[config.mk]
export PLATFORM = asap7
export DESIGN_NAME = instr_decoder
export DESIGN_NICKNAME = d
export VERILOG_FILES = /design/src/rtl/instr_decoder.sv
export SDC_FILE = /design/constraint.sdc
export NUM_CORES = 1
export LEC_CHECK = 0
export BUFFER_PORTS_ARGS = -buffer_cell BUFx2_ASAP7_75t_R
export CORE_MARGIN = 1
export CORE_UTILIZATION = 40
export CORNER = TC
export CTS_BUF_LIST = BUFx4_ASAP7_75t_R
export CTS_CLUSTER_DIAMETER = 20
export CTS_CLUSTER_SIZE = 16
export DETAILED_ROUTE_END_ITERATION = 6
export PLACE_DENSITY = 0.74
export REMOVE_ABC_BUFFERS = 1
export SETUP_SLACK_MARGIN = 30.0
export SKIP_CTS_REPAIR_TIMING = 1
export SYNTH_ARGS = -nofsm -noshare
export SYNTH_HDL_FRONTEND = slang
export SYNTH_SLANG_ARGS = --single-unit
[constraint.sdc]
# times in ps, capacitances in fF
create_clock -name clk -period 320 [get_ports clk]
set_input_delay 64 -clock clk [delete_from_list [all_inputs] [get_ports clk]]
set_output_delay 64 -clock clk [all_outputs]
set_load 2 [all_outputs]
[src/rtl/instr_decoder.sv]
// ---------------------------------------------------------------------------
// instr_decoder
//   Decode-stage instruction decoder for a MIPS subset. The opcode and
//   function fields of the D-stage instruction are turned into one-hot
//   instruction flags, which the D-stage controller uses in the same cycle.
//   Class summaries and an illegal flag are derived from the flags. A
//   registered copy of the flags and a sticky illegal flag are also kept.
//
// Ports
//   clk           in   1   system clock, all registers on rising edge
//   reset         in   1   synchronous, active-high reset (registers only)
//   op            in   6   instruction[31:26]
//   func          in   6   instruction[5:0], only used when op == 6'b000000
//   addu, subu    out  1   R-type ADDU / SUBU
//   ori, lui      out  1   ORI / LUI
//   lw, sw        out  1   LW / SW
//   beq           out  1   BEQ
//   j, jal, jr    out  1   J / JAL / JR
//   reg_write     out  1   addu|subu|ori|lui|lw|jal
//   mem_access    out  1   lw|sw
//   jump_any      out  1   beq|j|jal|jr
//   illegal       out  1   no instruction flag set
//   dec_q         out  10  registered {addu,subu,ori,lui,lw,sw,beq,j,jal,jr}
//   illegal_seen  out  1   sticky: an illegal decode was clocked since reset
//
// There is no handshake: the decoder is purely combinational plus two
// unconditionally clocked registers.
// ---------------------------------------------------------------------------
module instr_decoder (
  input  logic       clk,
  input  logic       reset,
  input  logic [5:0] op,
  input  logic [5:0] func,
  output logic       addu,
  output logic       subu,
  output logic       ori,
  output logic       lui,
  output logic       lw,
  output logic       sw,
  output logic       beq,
  output logic       j,
  output logic       jal,
  output logic       jr,
  output logic       reg_write,
  output logic       mem_access,
  output logic       jump_any,
  output logic       illegal,
  output logic [9:0] dec_q,
  output logic       illegal_seen
);

  localparam logic [5:0] OP_RTYPE = 6'b000000;
  localparam logic [5:0] OP_J     = 6'b000010;
  localparam logic [5:0] OP_JAL   = 6'b000011;
  localparam logic [5:0] OP_BEQ   = 6'b000100;
  localparam logic [5:0] OP_ORI   = 6'b001101;
  localparam logic [5:0] OP_LUI   = 6'b001111;
  localparam logic [5:0] OP_LW    = 6'b100011;
  localparam logic [5:0] OP_SW    = 6'b101011;

  localparam logic [5:0] FN_ADDU  = 6'b100001;
  localparam logic [5:0] FN_SUBU  = 6'b100011;
  localparam logic [5:0] FN_JR    = 6'b001000;

  logic [9:0] w_flags;
  logic [9:0] r_dec_q;
  logic       r_illegal_seen;

  // Each branch sets at most one bit, so the vector is one-hot or zero.
  // func only matters inside the R-type branch.
  always_comb begin
    w_flags = 10'b0;
    case (op)
      OP_RTYPE: begin
        case (func)
          FN_ADDU: w_flags[9] = 1'b1;
          FN_SUBU: w_flags[8] = 1'b1;
          FN_JR:   w_flags[0] = 1'b1;
          default: w_flags    = 10'b0;
        endcase
      end
      OP_ORI:  w_flags[7] = 1'b1;
      OP_LUI:  w_flags[6] = 1'b1;
      OP_LW:   w_flags[5] = 1'b1;
      OP_SW:   w_flags[4] = 1'b1;
      OP_BEQ:  w_flags[3] = 1'b1;
      OP_J:    w_flags[2] = 1'b1;
      OP_JAL:  w_flags[1] = 1'b1;
      default: w_flags    = 10'b0;
    endcase
  end

  assign {addu, subu, ori, lui, lw, sw, beq, j, jal, jr} = w_flags;

  assign reg_write  = addu | subu | ori | lui | lw | jal;
  assign mem_access = lw | sw;
  assign jump_any   = beq | j | jal | jr;
  assign illegal    = ~(|w_flags);

  // Reset takes priority, so an illegal decode in the reset cycle is dropped.
  always_ff @(posedge clk) begin
    if (reset) begin
      r_dec_q        <= 10'b0;
      r_illegal_seen <= 1'b0;
    end else begin
      r_dec_q <= w_flags;
      if (illegal) begin
        r_illegal_seen <= 1'b1;
      end
    end
  end

  assign dec_q        = r_dec_q;
  assign illegal_seen = r_illegal_seen;

endmodule

* Yosys cells after proc, flatten, opt, wreduce, memory -nomap -nowiden
Index checks and enable logic that the tools add are counted.
** Word-level totals
- Register bits after elaboration :: 11
- Bits of input ports :: 14
- Output and inout port bits :: 25
- Word-level logic and storage cells :: 36
** Operators by class
- Eq/ne operators :: 10
- Muxes and demuxes :: 12
- Bitwise logic cells :: 10
- Reduce and logical (&&, ||, !) cells :: 2
** Operators by type and width (number)
- $eq 6x6->1 const B :: 4
- $eq 6x4->1 const B :: 3
- $eq 6x2->1 const B :: 2
- $mux 1 :: 11
- $reduce_or 10->1 :: 1
- $or 1x1->1 :: 9
- $eq 6x3->1 const B :: 1
- $logic_not 6->1 :: 1
- $mux 2 :: 1
- $not 1->1 :: 1

* Depth between registers and ports, before layout
Gate-level depths: netlist (run 1).
- Word-level depth :: 8
- Depth in mapped cells :: 6
- Mapped depth without buffers :: 5

* Worst setup path after synthesis (run 1)
Ideal clock, no wire load.
- Path kind :: input-to-output
- Start :: input op[1]
- End :: output subu
- Data arrival time :: 253.2 ps
- Data required time :: 256.0 ps
- Setup slack :: 2.8 ps
- Stages on the path :: 6
- Path buffers :: 1
- Cells stage by stage :: BUFx6f > OR5x1 > OR4x1 > OR3x2 > INVx1 > AND2x2
** On the way
- Word-level cells in the longest chain between the ends :: 2
** Ends and longest elaborated chain
- start: declaration :: RTL line 32 : input logic [5:0] op,
- $logic_not 6->1 :: RTL line 73 : case (op)
- $mux 2 :: RTL line 73
- end: declaration :: RTL line 35 : output logic subu,
No other way between the ends.

* Worst setup path in the final report (run 1)
- Start :: input op[4]
- End :: output addu
** On the way
- Word-level cells in the longest chain between the ends :: 2
** Ends and longest elaborated chain
- $logic_not 6->1 :: RTL line 73
- $mux 2 :: RTL line 73
- end: declaration :: RTL line 34 : output logic addu,
No other way between the ends.

==> results, run 1 <==
- Buffers inserted during clock tree synthesis total 3.
- The first global-routing pass estimated 292 um of wire.
- The final period utilization is 101.5%.
- The leakage power of the design is 0.01393 uW.
- The worst clock skew is 0 ps.
- The number of warnings issued by yosys is 1.
- The synthesized design spends more area on one cell type than any other, namely DFFHQNx1_ASAP7_75t_R.
- For this block, the via count after detailed routing is 765.
- The initial utilization of the core area, before any placement, comes to 42.40%.
- Walking the worst path, the cells encountered are BUFx12f, OR5x1, OR4x1, OR3x2, BUFx3, NOR2x1, BUFx3.
- Entering global routing, the biggest net connects 8 pins.
- The worst reg2reg path depth is 2.
- The total die area is 42.64 um^2.
- The overall track demand over capacity in global routing is 5.465%.
- For this run, design rule violations remaining after detail routing come to 0.
- The region available for standard cell placement spans 19.36 um^2.
- The placed standard-cell area is 12.38 um^2.
- Ranked by instance count, the synthesized netlist is headed by 28 x INVx1_ASAP7_75t_R, 11 x DFFHQNx1_ASAP7_75t_R, 7 x OR3x1_ASAP7_75t_R.
- For this block, wires on M2 add up to 56 um.
- The number of buffers and inverters on the critical path is 3.
- The critical-path cell with the highest stage delay is OR5x1_ASAP7_75t_R.
- The type of the worst setup path is in2out.
- The ratio of routed vias to standard cells is 4.873.
- The synthesized design contains 11 register bits.
- The routed wire length on M3 is 87 um.
- The number of port buffers is 38.
- The floorplan step set the die width to 6.530 um.
- The global placement routability congestion is 0.4665.
- The total overflow left after global routing is 0.
- For the pin with the worst max-slew slack, the measured transition is 38.19 ps.
- In the final timing run, aggregate negative setup slack is -6.977 ps.
- The checks that failed: setup timing.
- Measured against its own limit, the worst slew margin works out to 88.07%.
- The kind of start point of the critical path is a primary input.
- The clock passes through at most 2 buffers.
- The final period demand of the worst path is 325.0 ps.
- In the synthesized netlist the dominant register cell turns out to be DFFHQNx1_ASAP7_75t_R.
- Counting every sink on the clock net gives 11.
- The first detailed-routing pass ran for 2 iterations.
- After clock tree synthesis, the clock-pin slew on the worst setup and hold paths is 14 ps.
- For this design the top-level I/O count stands at 39.
- The endpoint type of the worst setup path is an output port.
- The maximum achievable frequency is 3077 MHz.
- The endpoint required time on the critical path is 256 ps.
- The data arrival at the endpoint of the critical path is 261 ps.
- After legalization and detailed placement, the total HPWL measured 158.3 um.
- The maximum single-stage delay on the critical path is 49 ps.
- The routed design has 179 um of wire.
- The cell count after synthesis is 77.
- The die height is 6.530 um.
- The detailed router finished its first iteration with 5 violations.
- The buffer cell driving the clock tree root is BUFx4_ASAP7_75t_R.
- Row generation in the floorplan step produced 16 rows.
- Along the worst path, the maximum fanout reaches 4.
- The remaining antenna violation count after routing is 0.
- The max-cap violation count is 0.
- Dividing total power by cell area gives a power density of 6776 nW/um^2.
- The cell area after synthesis is 8.209 um^2.
- The mean routed wirelength per cell is 1.140 um.
- The antenna cell count is 0.
- IR analysis of the VDD net gives a maximum drop of 3.311 mV.
- By area the synthesized netlist is led by DFFHQNx1_ASAP7_75t_R 39%, INVx1_ASAP7_75t_R 15%, OR3x1_ASAP7_75t_R 7.5%.
- Setup slack on the critical path of the routed design comes to -4.953 ps.
- The number of distinct standard cells referenced by the synthesized netlist is 16.
- The portion of the post-synthesis area used by sequential elements is 39.08%.
- Counting instances, the worst hold path has a depth of 2.
- In this run the number of cells on the critical path is 7.
- The number of max-slew violations in the final report came to 0.
- The worst min-delay path category is in2reg.
- By instance count, the leading cell after synthesis is INVx1_ASAP7_75t_R.
- For this run, the post-layout net count is 140.
- The cell repeated most along the worst path is BUFx3_ASAP7_75t_R.
- After synthesis, the largest area contributor takes up 39.08% of total cell area.
- The post-route cell area is 13.31 um^2.
- The flow ran to the end, but the final reports show violations.
- The number of levels in the clock H-tree is 1.
- The TritonCTS clock tree is done.
- The area growth from synthesis to layout is 62.16%.
- The mean cell area of the mapped netlist is 0.1066 um^2.
- Setup violations remaining at the end of the flow were counted as 3.
- Setup repair after global routing could not meet its margin everywhere.
- The routed design uses 18 um of M4 wire.
- For the worst-skew pair, the clock arrives at the later sink with an insertion delay of 47 ps.
- The category of cells accounting for the largest share of critical-path delay is simple AND/OR/NAND/NOR gates.
- The number of global-route vias before repair is 764.
- Cells with a size suffix above 1 make up 49.60% of the layout.
- The final count of hold timing violations is 0.
- The tightest hold path in the finished design has a slack of 39.86 ps.
- The post-synthesis async set-or-reset flop share is 0%.
==> placed cells by master, fill, tap and decap left out <==
master                 n
NOR2x1_ASAP7_75t_R     5
NAND2x1_ASAP7_75t_R    3
BUFx6f_ASAP7_75t_R     3
AND3x1_ASAP7_75t_R     4
AND2x2_ASAP7_75t_R     5
OR3x2_ASAP7_75t_R      1
DFFHQNx1_ASAP7_75t_R  11
INVx1_ASAP7_75t_R     25
BUFx2_ASAP7_75t_R     29
BUFx3_ASAP7_75t_R     12
INVx2_ASAP7_75t_R      3
OR3x1_ASAP7_75t_R      7
BUFx4_ASAP7_75t_R      4
OA21x2_ASAP7_75t_R     1
AND5x2_ASAP7_75t_R     1
OR2x2_ASAP7_75t_R      2
AO21x1_ASAP7_75t_R     1
AND5x1_ASAP7_75t_R     2
OR4x1_ASAP7_75t_R      3
OR5x1_ASAP7_75t_R      2
BUFx12f_ASAP7_75t_R    1
==> cell type report <==
class | count | area, um^2
Timing Repair Buffer | 45 | 3.864
Sequential cell | 11 | 3.208
Multi-Input combinational cell | 37 | 3.630
Clock buffer | 4 | 0.4082
Fill cell | 121 | 6.051
Tap cell | 32 | 0.9331
Inverter | 28 | 1.268
==> logic make-up after synthesis <==
| family | Yosys count | share of synthesized area (%) |
|---|---|---|
| simple gates | 35 | 41.92 |
| buf+inv | 29 | 16.70 |
| flops | 11 | 39.08 |
| compound gates | 2 | 2.309 |
==> worst paths after layout <==
kind,from,endpoint,slack [ps]
worst min register to register,illegal_seen$_SDFFE_PP0N_,illegal_seen$_SDFFE_PP0N_,69
worst min-delay path,func[1],dec_q[8]$_SDFF_PP0_,40
worst max register to register,illegal_seen$_SDFFE_PP0N_,illegal_seen$_SDFFE_PP0N_,225
worst max-delay path,op[4],addu,-5
==> where the power goes <==
group / total, uW / internal, uW / switching [uW]
sequential: 41.3 / 41.2 / 0.101
clock: 34.8 / 22.3 / 12.5
combinational: 14.1 / 7.32 / 6.73
total: 90.2 / 70.8 / 19.4
==> worst reg2reg max path, stage by stage (launching register included) <==
cell	delay (ps)
DFFHQNx1_ASAP7_75t_R	48
INVx1_ASAP7_75t_R	14
OA21x2_ASAP7_75t_R	23
==> routing by layer <==
layer / track usage [%] / share of wire (%) / vias to the layer above
M5: 5.020 / 8.9 / 0
M7: 0 / 0 / -
M1: - / - / 332
M6: 0 / 0 / 0
M3: 10.79 / 49 / 64
M2: 9.537 / 31 / 343
M4: 1.600 / 10 / 26
==> stage by stage <==
stage	util (%)	instances	total power [uW]	worst slack, ps
final	68.75	157	90.20	-4.953
after global routing	68.75	157	92.33	-10.89
after CTS	66.04	157	89.28	-14.82
after detailed placement	63.93	153	55.42	-14.73
after global placement	63.93	153	55.22	-13.36
after floorplan	-	76	47.27	15.60
==> state kept, by name, summed over array words and instances (netlist names) <==
| register | count |
|---|---|
| dec_q | 10 |
| illegal_seen | 1 |
Note: power is estimated with default switching activity, not from simulation.
==> run 2: changes to the inputs <==
--- a/config.mk
+++ b/config.mk
@@ -7,13 +7,13 @@
 export LEC_CHECK = 0
 export BUFFER_PORTS_ARGS = -buffer_cell BUFx2_ASAP7_75t_R
 export CORE_MARGIN = 1
-export CORE_UTILIZATION = 40
+export CORE_UTILIZATION = 41
 export CORNER = TC
 export CTS_BUF_LIST = BUFx4_ASAP7_75t_R
 export CTS_CLUSTER_DIAMETER = 20
 export CTS_CLUSTER_SIZE = 16
 export DETAILED_ROUTE_END_ITERATION = 6
-export PLACE_DENSITY = 0.74
+export PLACE_DENSITY = 0.78
 export REMOVE_ABC_BUFFERS = 1
 export SETUP_SLACK_MARGIN = 30.0
 export SKIP_CTS_REPAIR_TIMING = 1
==> constraint.sdc (replaced) <==
# times in ps, capacitances in fF
create_clock -name clk -period 270 [get_ports clk]
set_input_delay 54 -clock clk [delete_from_list [all_inputs] [get_ports clk]]
set_output_delay 54 -clock clk [all_outputs]
set_load 2 [all_outputs]
==> run 2 against run 1 <==
  * Largest power group unchanged
  * Global-route usage increased by 0.074 points
  * Sequential power increased by 19%
  * Sequential share of layout area decreased by 1.4 points
  * Clock power increased by 19%
  * Critical endpoint unchanged
  * Highest routed layer unchanged
  * The flow still finishes with violations (setup timing)
==> results, run 2 (same netlist as run 1, synthesis figures left out) <==
- The largest fanout on the critical path is 4.
- The number of design-rule violations left by the first detailed-router iteration is 12.
- The worst hold-check slack is 30.86 ps.
- The category of cells accounting for the largest share of critical-path delay is simple AND/OR/NAND/NOR gates.
- The number of levels in the clock H-tree is 1.
- The remaining antenna violation count after routing is 0.
- Data on the critical path is required at its endpoint by 216 ps.
- The wire length of the first global-routing pass is 296 um.
- The region available for standard cell placement spans 19.13 um^2.
- VDD sags by at most 2.808 mV.
- The setup check on the worst reg-to-reg path leaves a slack of 174 ps.
- The setup slack of the critical path after layout is -35.17 ps.
- The worst min-delay path category is in2reg.
- The buffer cell driving the clock tree root is BUFx4_ASAP7_75t_R.
- Traced cell by cell, the critical path runs through BUFx6f, OR5x1, OR4x1, OR3x2, BUFx3, NOR2x1, BUFx3.
- The routed via count is 780.
- The number of flip-flops in the largest register is 10.
- Dividing total power by cell area gives a power density of 7779 nW/um^2.
- The overall power of the completed layout is 109.8 uW.
- The filler cell count is 101.
- The final count of hold timing violations is 0.
- After floorplanning, the core was divided into 16 placement rows.
- For this run, the slowest stage of the critical path takes 50 ps.
- The leakage power of the design is 0.01499 uW.
- The worst-case clock buffer depth is 2.
- In this run the count of I/O pins placed on the die edge is 39.
- The total half-perimeter wirelength after legalization and detailed placement is 162.9 um.
- The final net count is 145.
- The worst hold path cell count is 2.
- The critical path crosses 7 cells after its start point.
- The number of global-route vias before repair came to 781.
- Setup violations remaining at the end of the flow were counted as 6.
- The mean routed wirelength per cell is 1.173 um.
- The kind of start point of the critical path is a primary input.
- The run finished, with violations left.
- TritonCTS built the clock tree.
- The die height is 6.474 um.
- In the layout the commonest cells are 22 x INVx1_ASAP7_75t_R, 22 x BUFx2_ASAP7_75t_R, 22 x BUFx3_ASAP7_75t_R.
- The endpoint type of the worst setup path is an output port.
- The starting density of the core is 42.91%.
- The clock reaches the later pin of the worst-skew pair after 47 ps.
- Subtracting the final worst setup slack from the clock period gives 305.2 ps.
- The congestion estimate from routability-driven global placement came to 0.4872.
- The routed design uses 16 um of M4 wire.
- The checks that failed: setup timing.
- The combined buffer and inverter count along the critical path is 3.
- Headroom to the max-slew limit came out at 88.02%.
- In this run the cell area measured after placement is 12.55 um^2.
- The tool flagged a number of max-cap violations equal to 0.
- Setup repair after global routing could not meet its margin everywhere.
- From left edge to right edge, the die measures 6.474 um.
- The first-pass detailed-route iteration total is 3.
- The post-route cell area is 14.11 um^2.
- The number of antenna diodes in the final layout is 0.
- The cell repeated most along the worst path is BUFx3_ASAP7_75t_R.
- The worst clock skew is 0 ps.
- The data arrival at the endpoint of the critical path is 251 ps.
- The overall track demand over capacity in global routing is 5.539%.
- The number of design rule violations left after detail routing is 0.
- The maximum achievable frequency is 3277 MHz.
- The clock transition at the registers of the reported paths is 14 ps.
- The floorplan step defined a die boundary enclosing 41.91 um^2.
- Entering global routing, the biggest net connects 8 pins.
- Relative to the synthesized area, the layout overhead comes to 71.93%.
- After detailed routing, the total wire length is 190 um.
- The residual overflow from global routing is 0.
- The worst setup path is of the in2out kind.
- The worst reg2reg path depth is 2.
- The placement-stage worst setup slack is -45.31 ps.
- The number of port buffers is 38.
- The final period utilization is 113.0%.
- The routed length on M2 is 54 um.
- CTS saw 11 sinks.
- The share of cells above drive strength 1 is 55.38%.
- Clock tree synthesis inserted a total of 3 buffers.
- The slew of the pin with the lowest slew margin is 38.33 ps.
- Using the TritonRoute via totals, the vias-per-cell ratio works out to 4.815.
- The critical-path cell with the highest stage delay is OR5x1_ASAP7_75t_R.
- The routed wire length on M3 is 100 um.
- The number of max-slew violations in the final report is 0.
run 2: cell count changes in the layout (fill, tap and decap cells not counted):
| cell | change |
|---|---|
| BUFx3_ASAP7_75t_R | +10 |
| BUFx6f_ASAP7_75t_R | +2 |
| BUFx4f_ASAP7_75t_R | +1 |
| AND5x2_ASAP7_75t_R | +1 |
| NAND2x1_ASAP7_75t_R | -1 |
| INVx1_ASAP7_75t_R | -3 |
| INVx3_ASAP7_75t_R | +1 |
| INVx2_ASAP7_75t_R | +2 |
| BUFx12f_ASAP7_75t_R | -1 |
| BUFx2_ASAP7_75t_R | -7 |
| NAND2x2_ASAP7_75t_R | +1 |
| AND5x1_ASAP7_75t_R | -1 |
run 2: final timing paths:
path                                                start                        end
worst max register to register  illegal_seen$_SDFFE_PP0N_  illegal_seen$_SDFFE_PP0N_
worst min register to register  illegal_seen$_SDFFE_PP0N_  illegal_seen$_SDFFE_PP0N_
worst max-delay path                                op[0]                       addu
worst min-delay path                              func[1]        dec_q[8]$_SDFF_PP0_
run 2: metal layers:
layer	vias to the layer above	global-route usage (%)	share of wire (%)
M1	342	-	-
M2	365	8.476	28
M3	46	11.49	53
M4	27	1.800	8.4
M5	0	5.635	10
M6	0	0	0
M7	-	0	0
run 2: through the flow:
step | std cells | utilization [%] | TNS (ps)
floorplan | 76 | - | -28.14
global placement | 155 | 65.63 | -192.8
detailed placement | 155 | 65.63 | -211.0
CTS | 159 | 67.76 | -193.3
global route | 162 | 73.78 | -174.3
finish | 162 | 73.78 | -135.3
run 2: report_power, final:
part | leakage [uW] | switching, uW | total, uW | internal [uW]
Clock | 0.000477 | 14.9 | 41.3 | 26.4
Combinational | 0.0121 | 9.11 | 19.5 | 10.4
Sequential | 0.00242 | 0.146 | 49.0 | 48.9
Total | 0.0150 | 24.2 | 110 | 85.6
run 2: worst reg2reg max path, stage delays in order (launching register included):
cell	delay, ps
DFFHQNx1_ASAP7_75t_R	50
INVx1_ASAP7_75t_R	14
OA21x2_ASAP7_75t_R	22
run 2: cell type report:
cell class | count | area, um^2 | area share [%]
inverter | 28 | 1.327 | 9.401
timing repair buffer | 50 | 4.374 | 30.99
sequential | 11 | 3.208 | 22.73
clock buffer | 4 | 0.4082 | 2.893
tap | 32 | 0.9331 | 6.612
multi-input combinational | 37 | 3.864 | 27.38
==> run 3: changes to the inputs <==
--- a/config.mk
+++ b/config.mk
@@ -16,7 +16,6 @@
 export PLACE_DENSITY = 0.78
 export REMOVE_ABC_BUFFERS = 1
 export SETUP_SLACK_MARGIN = 30.0
-export SKIP_CTS_REPAIR_TIMING = 1
 export SYNTH_ARGS = -nofsm -noshare
 export SYNTH_HDL_FRONTEND = slang
 export SYNTH_SLANG_ARGS = --single-unit
==> run 3 against run 2 <==
  * The run still ends with setup timing unresolved
  * Non-clock buffer count increased by 1
  * Clock skew unchanged
  * Design area increased by 2.9%
  * Sequential power about the same
  * Final cell count increased by 0.62%
  * Sequential share of layout area decreased by 0.64 points
  * First-iteration DRC count decreased by 58%
  * Total power increased by 1.6%
  * Setup slack got worse by 0.075 ps
  * Clock-buffer cell count unchanged
  * Die area unchanged
  * Worst hold slack got worse by 0.40 ps
  * Critical path type unchanged
  * Largest cell class unchanged
  * Highest routed layer unchanged
==> results, run 3 (same netlist as run 1, synthesis figures left out) <==
- The startpoint identified for the worst register-to-register timing path is illegal_seen$_SDFFE_PP0N_.
- The number of flip-flops in the largest register is 10.
- Setup violations remaining at the end of the flow were counted as 6.
- The number of design-rule violations left by the first detailed-router iteration is 5.
- The worst reg2reg path depth is 2.
- The worst hold path cell count is 2.
- The leakage power of the design is 0.01566 uW.
- The wire length of the first global-routing pass is 327 um.
- Dividing total power by cell area gives a power density of 7683 nW/um^2.
- The routed layout has 794 vias.
- The first detailed-routing pass took 2 iterations.
- The mean routed wirelength per cell is 1.239 um.
- The highest ir drop seen on vdd is 2.678 mV.
- Summed over all layers, the global routing overflow is 0.
- The number of port buffers is 38.
- The flow ran to the end, but the final reports show violations.
- Global routing consumed, over all layers together, 6.116% of the routing resources.
- The die covers 41.91 um^2.
- The final period demand of the worst path is 305.2 ps.
- 39 I/O pins were placed.
- The die height is 6.474 um.
- In this run the number of H-tree levels came out at 1.
- The cell internal power dissipation is 87.06 uW.
- The power share of the sequential group is 43.9%.
- The remaining antenna violation count after routing is 0.
- The maximum number of pins on one net before global-route repair is 7.
- The share of cells above drive strength 1 is 56.49%.
- The buffer cell driving the clock tree root is BUFx4_ASAP7_75t_R.
- Setup slack on the critical path of the routed design comes to -35.24 ps.
- The worst min-delay path category is in2reg.
- Leaving out fill and tap cells, the most frequent cells in the layout are 22 x BUFx2_ASAP7_75t_R, 21 x INVx1_ASAP7_75t_R, 19 x BUFx3_ASAP7_75t_R.
- The final reports fail on setup timing.
- The worst hold-check slack is 30.46 ps.
- For this run, design rule violations remaining after detail routing come to 0.
- Per report_power, the clock group accounts for 37.0% of the total.
- The type of the worst setup path is in2out.
- The post-route cell area is 14.52 um^2.
- The flop-to-flop setup slack is 173 ps.
- At the worst endpoint, the arrival time is 251 ps.
- The number of global-route vias before repair is 822.
- The worst path uses 113.1% of the clock period.
- The number of max-slew violations in the final report is 0.
- Summing all placed instances gives a cell area of 12.55 um^2.
- Clock skew on the completed layout was measured at 0 ps.
- In this run the power spent charging and discharging nets is 24.49 uW.
- The area of the placeable core is 19.13 um^2.
- After clock tree synthesis, the clock-pin slew on the worst setup and hold paths is 14 ps.
- Setup repair after global routing could not meet its margin everywhere.
- For hold timing, the worst endpoint is dec_q[8]$_SDFF_PP0_.
- The starting density of the core is 42.91%.
- Data on the critical path is required at its endpoint by 216 ps.
- After detailed routing, the total wire length is 202 um.
- The repair_antennas step left the layout with diodes totalling 0.
- STA classifies the critical path startpoint as a primary input.
- At the end of the flow, the number of nets in the layout was 146.
- The global placement routability congestion is 0.4872.
- Headroom to the max-slew limit came out at 87.28%.
- The placement-stage worst setup slack is -45.31 ps.
- Derived from the worst setup path, the maximum achievable clock frequency is 3276 MHz.
- The endpoint of the worst register-to-register path is illegal_seen$_SDFFE_PP0N_.
- The TritonCTS clock tree is done.
- For the worst-skew pair, the clock arrives at the later sink with an insertion delay of 47 ps.
- The final count of hold timing violations is 0.
- The critical path goes through BUFx12f, OR5x1, OR4x1, OR3x2, BUFx3, NOR2x1, BUFx3.
- Detailed placement ended at an HPWL of 162.9 um.
- Per report_power, the combinational group accounts for 19.1% of the total.
- The largest fanout on the critical path is 4.
- The die is 6.474 um wide.
- Counting along the longest clock path gives a buffer depth of 2.
- In this run switching power makes up 21.95% of total power.
- The worst setup path is captured at an output port.
- The number of buffers created by CTS is 3.
- The ratio of routed vias to standard cells is 4.871.
- The max-cap violation count is 0.
- For the pin with the worst max-slew slack, the measured transition is 40.69 ps.
- The startpoint identified for the worst hold timing path is func[1].
- The number of rows created at floorplan is 16.
- The library cell used most frequently in the layout, excluding fill and tap cells, is BUFx2_ASAP7_75t_R.
- Compared with the post-synthesis result, the final layout area differs by 76.90%.
- The maximum single-stage delay on the critical path is 50 ps.
- The TritonCTS sink count is 11.
- Among all stages on the critical path, the largest delay is contributed by OR5x1_ASAP7_75t_R.
- The most numerous cell type found on the critical path is BUFx3_ASAP7_75t_R.
## run 3: changes by cell type in the layout (fill, tap and decap cells not counted), sizes merged
| cell | previous run | this run |
|---|---|---|
| BUF | 54 | 55 |
## run 3: stage by stage
stage | instances | util (%) | power (uW) | setup TNS [ps]
finish | 163 | 75.91 | 111.6 | -137.1
global route | 163 | 75.91 | 114.3 | -175.2
CTS | 162 | 74.24 | 110.4 | -140.9
detailed placement | 155 | 65.63 | 66.07 | -211.0
global placement | 155 | 65.63 | 65.83 | -192.8
floorplan | 76 | - | 56.02 | -28.14
## run 3: layer usage
layer	track usage [%]	wire length [um]	up-vias
M1	-	-	344
M6	0	0	0
M2	9.107	57	369
M3	13.25	103	54
M4	2.100	20	27
M7	0	0	-
M5	5.635	20	0
## run 3: cell type report
cell class              count  area [um^2]
repair buffers             51        4.753
fillers                    97        4.607
well taps                  32       0.9331
flip-flops and latches     11        3.208
multi-input cells          37        3.864
inverters                  28        1.356
clock buffers               4       0.4082
## run 3: worst max path at each step
stage          start   end  slack [ps]  cells past startpoint
3_5_place_dp   op[4]  subu         -45                      7
4_1_cts        op[0]  addu         -36                      7
2_1_floorplan  op[4]  subu         -14                      5
5_1_grt        op[0]  addu         -42                      7
6_report       op[0]  addu         -35                      7
3_3_place_gp   op[4]  subu         -43                      7
## run 3: critical path: cells and delay by family
kind / cells / cell delay (ps)
AND/OR/NAND/NOR: 4 / 141
buffers and inverters: 3 / 55
## run 3: repair_timing
item / 4_1_cts / 5_1_grt
hold buffers: 0 / 0
setup endpoints to repair: 12 / 11
setup buffers: 3 / 1
resized for setup: 32 / 10
pin swaps: 8 / 7
## run 3: power groups by stage
stage / registers (uW) / logic, uW / clock network, uW
floorplan: 50.5 / 5.53 / 0
global placement: 50.5 / 15.3 / 0
detailed placement: 50.5 / 15.6 / 0
CTS: 49.0 / 19.7 / 41.7
global route: 49.0 / 22.0 / 43.3
finish: 49.0 / 21.3 / 41.3
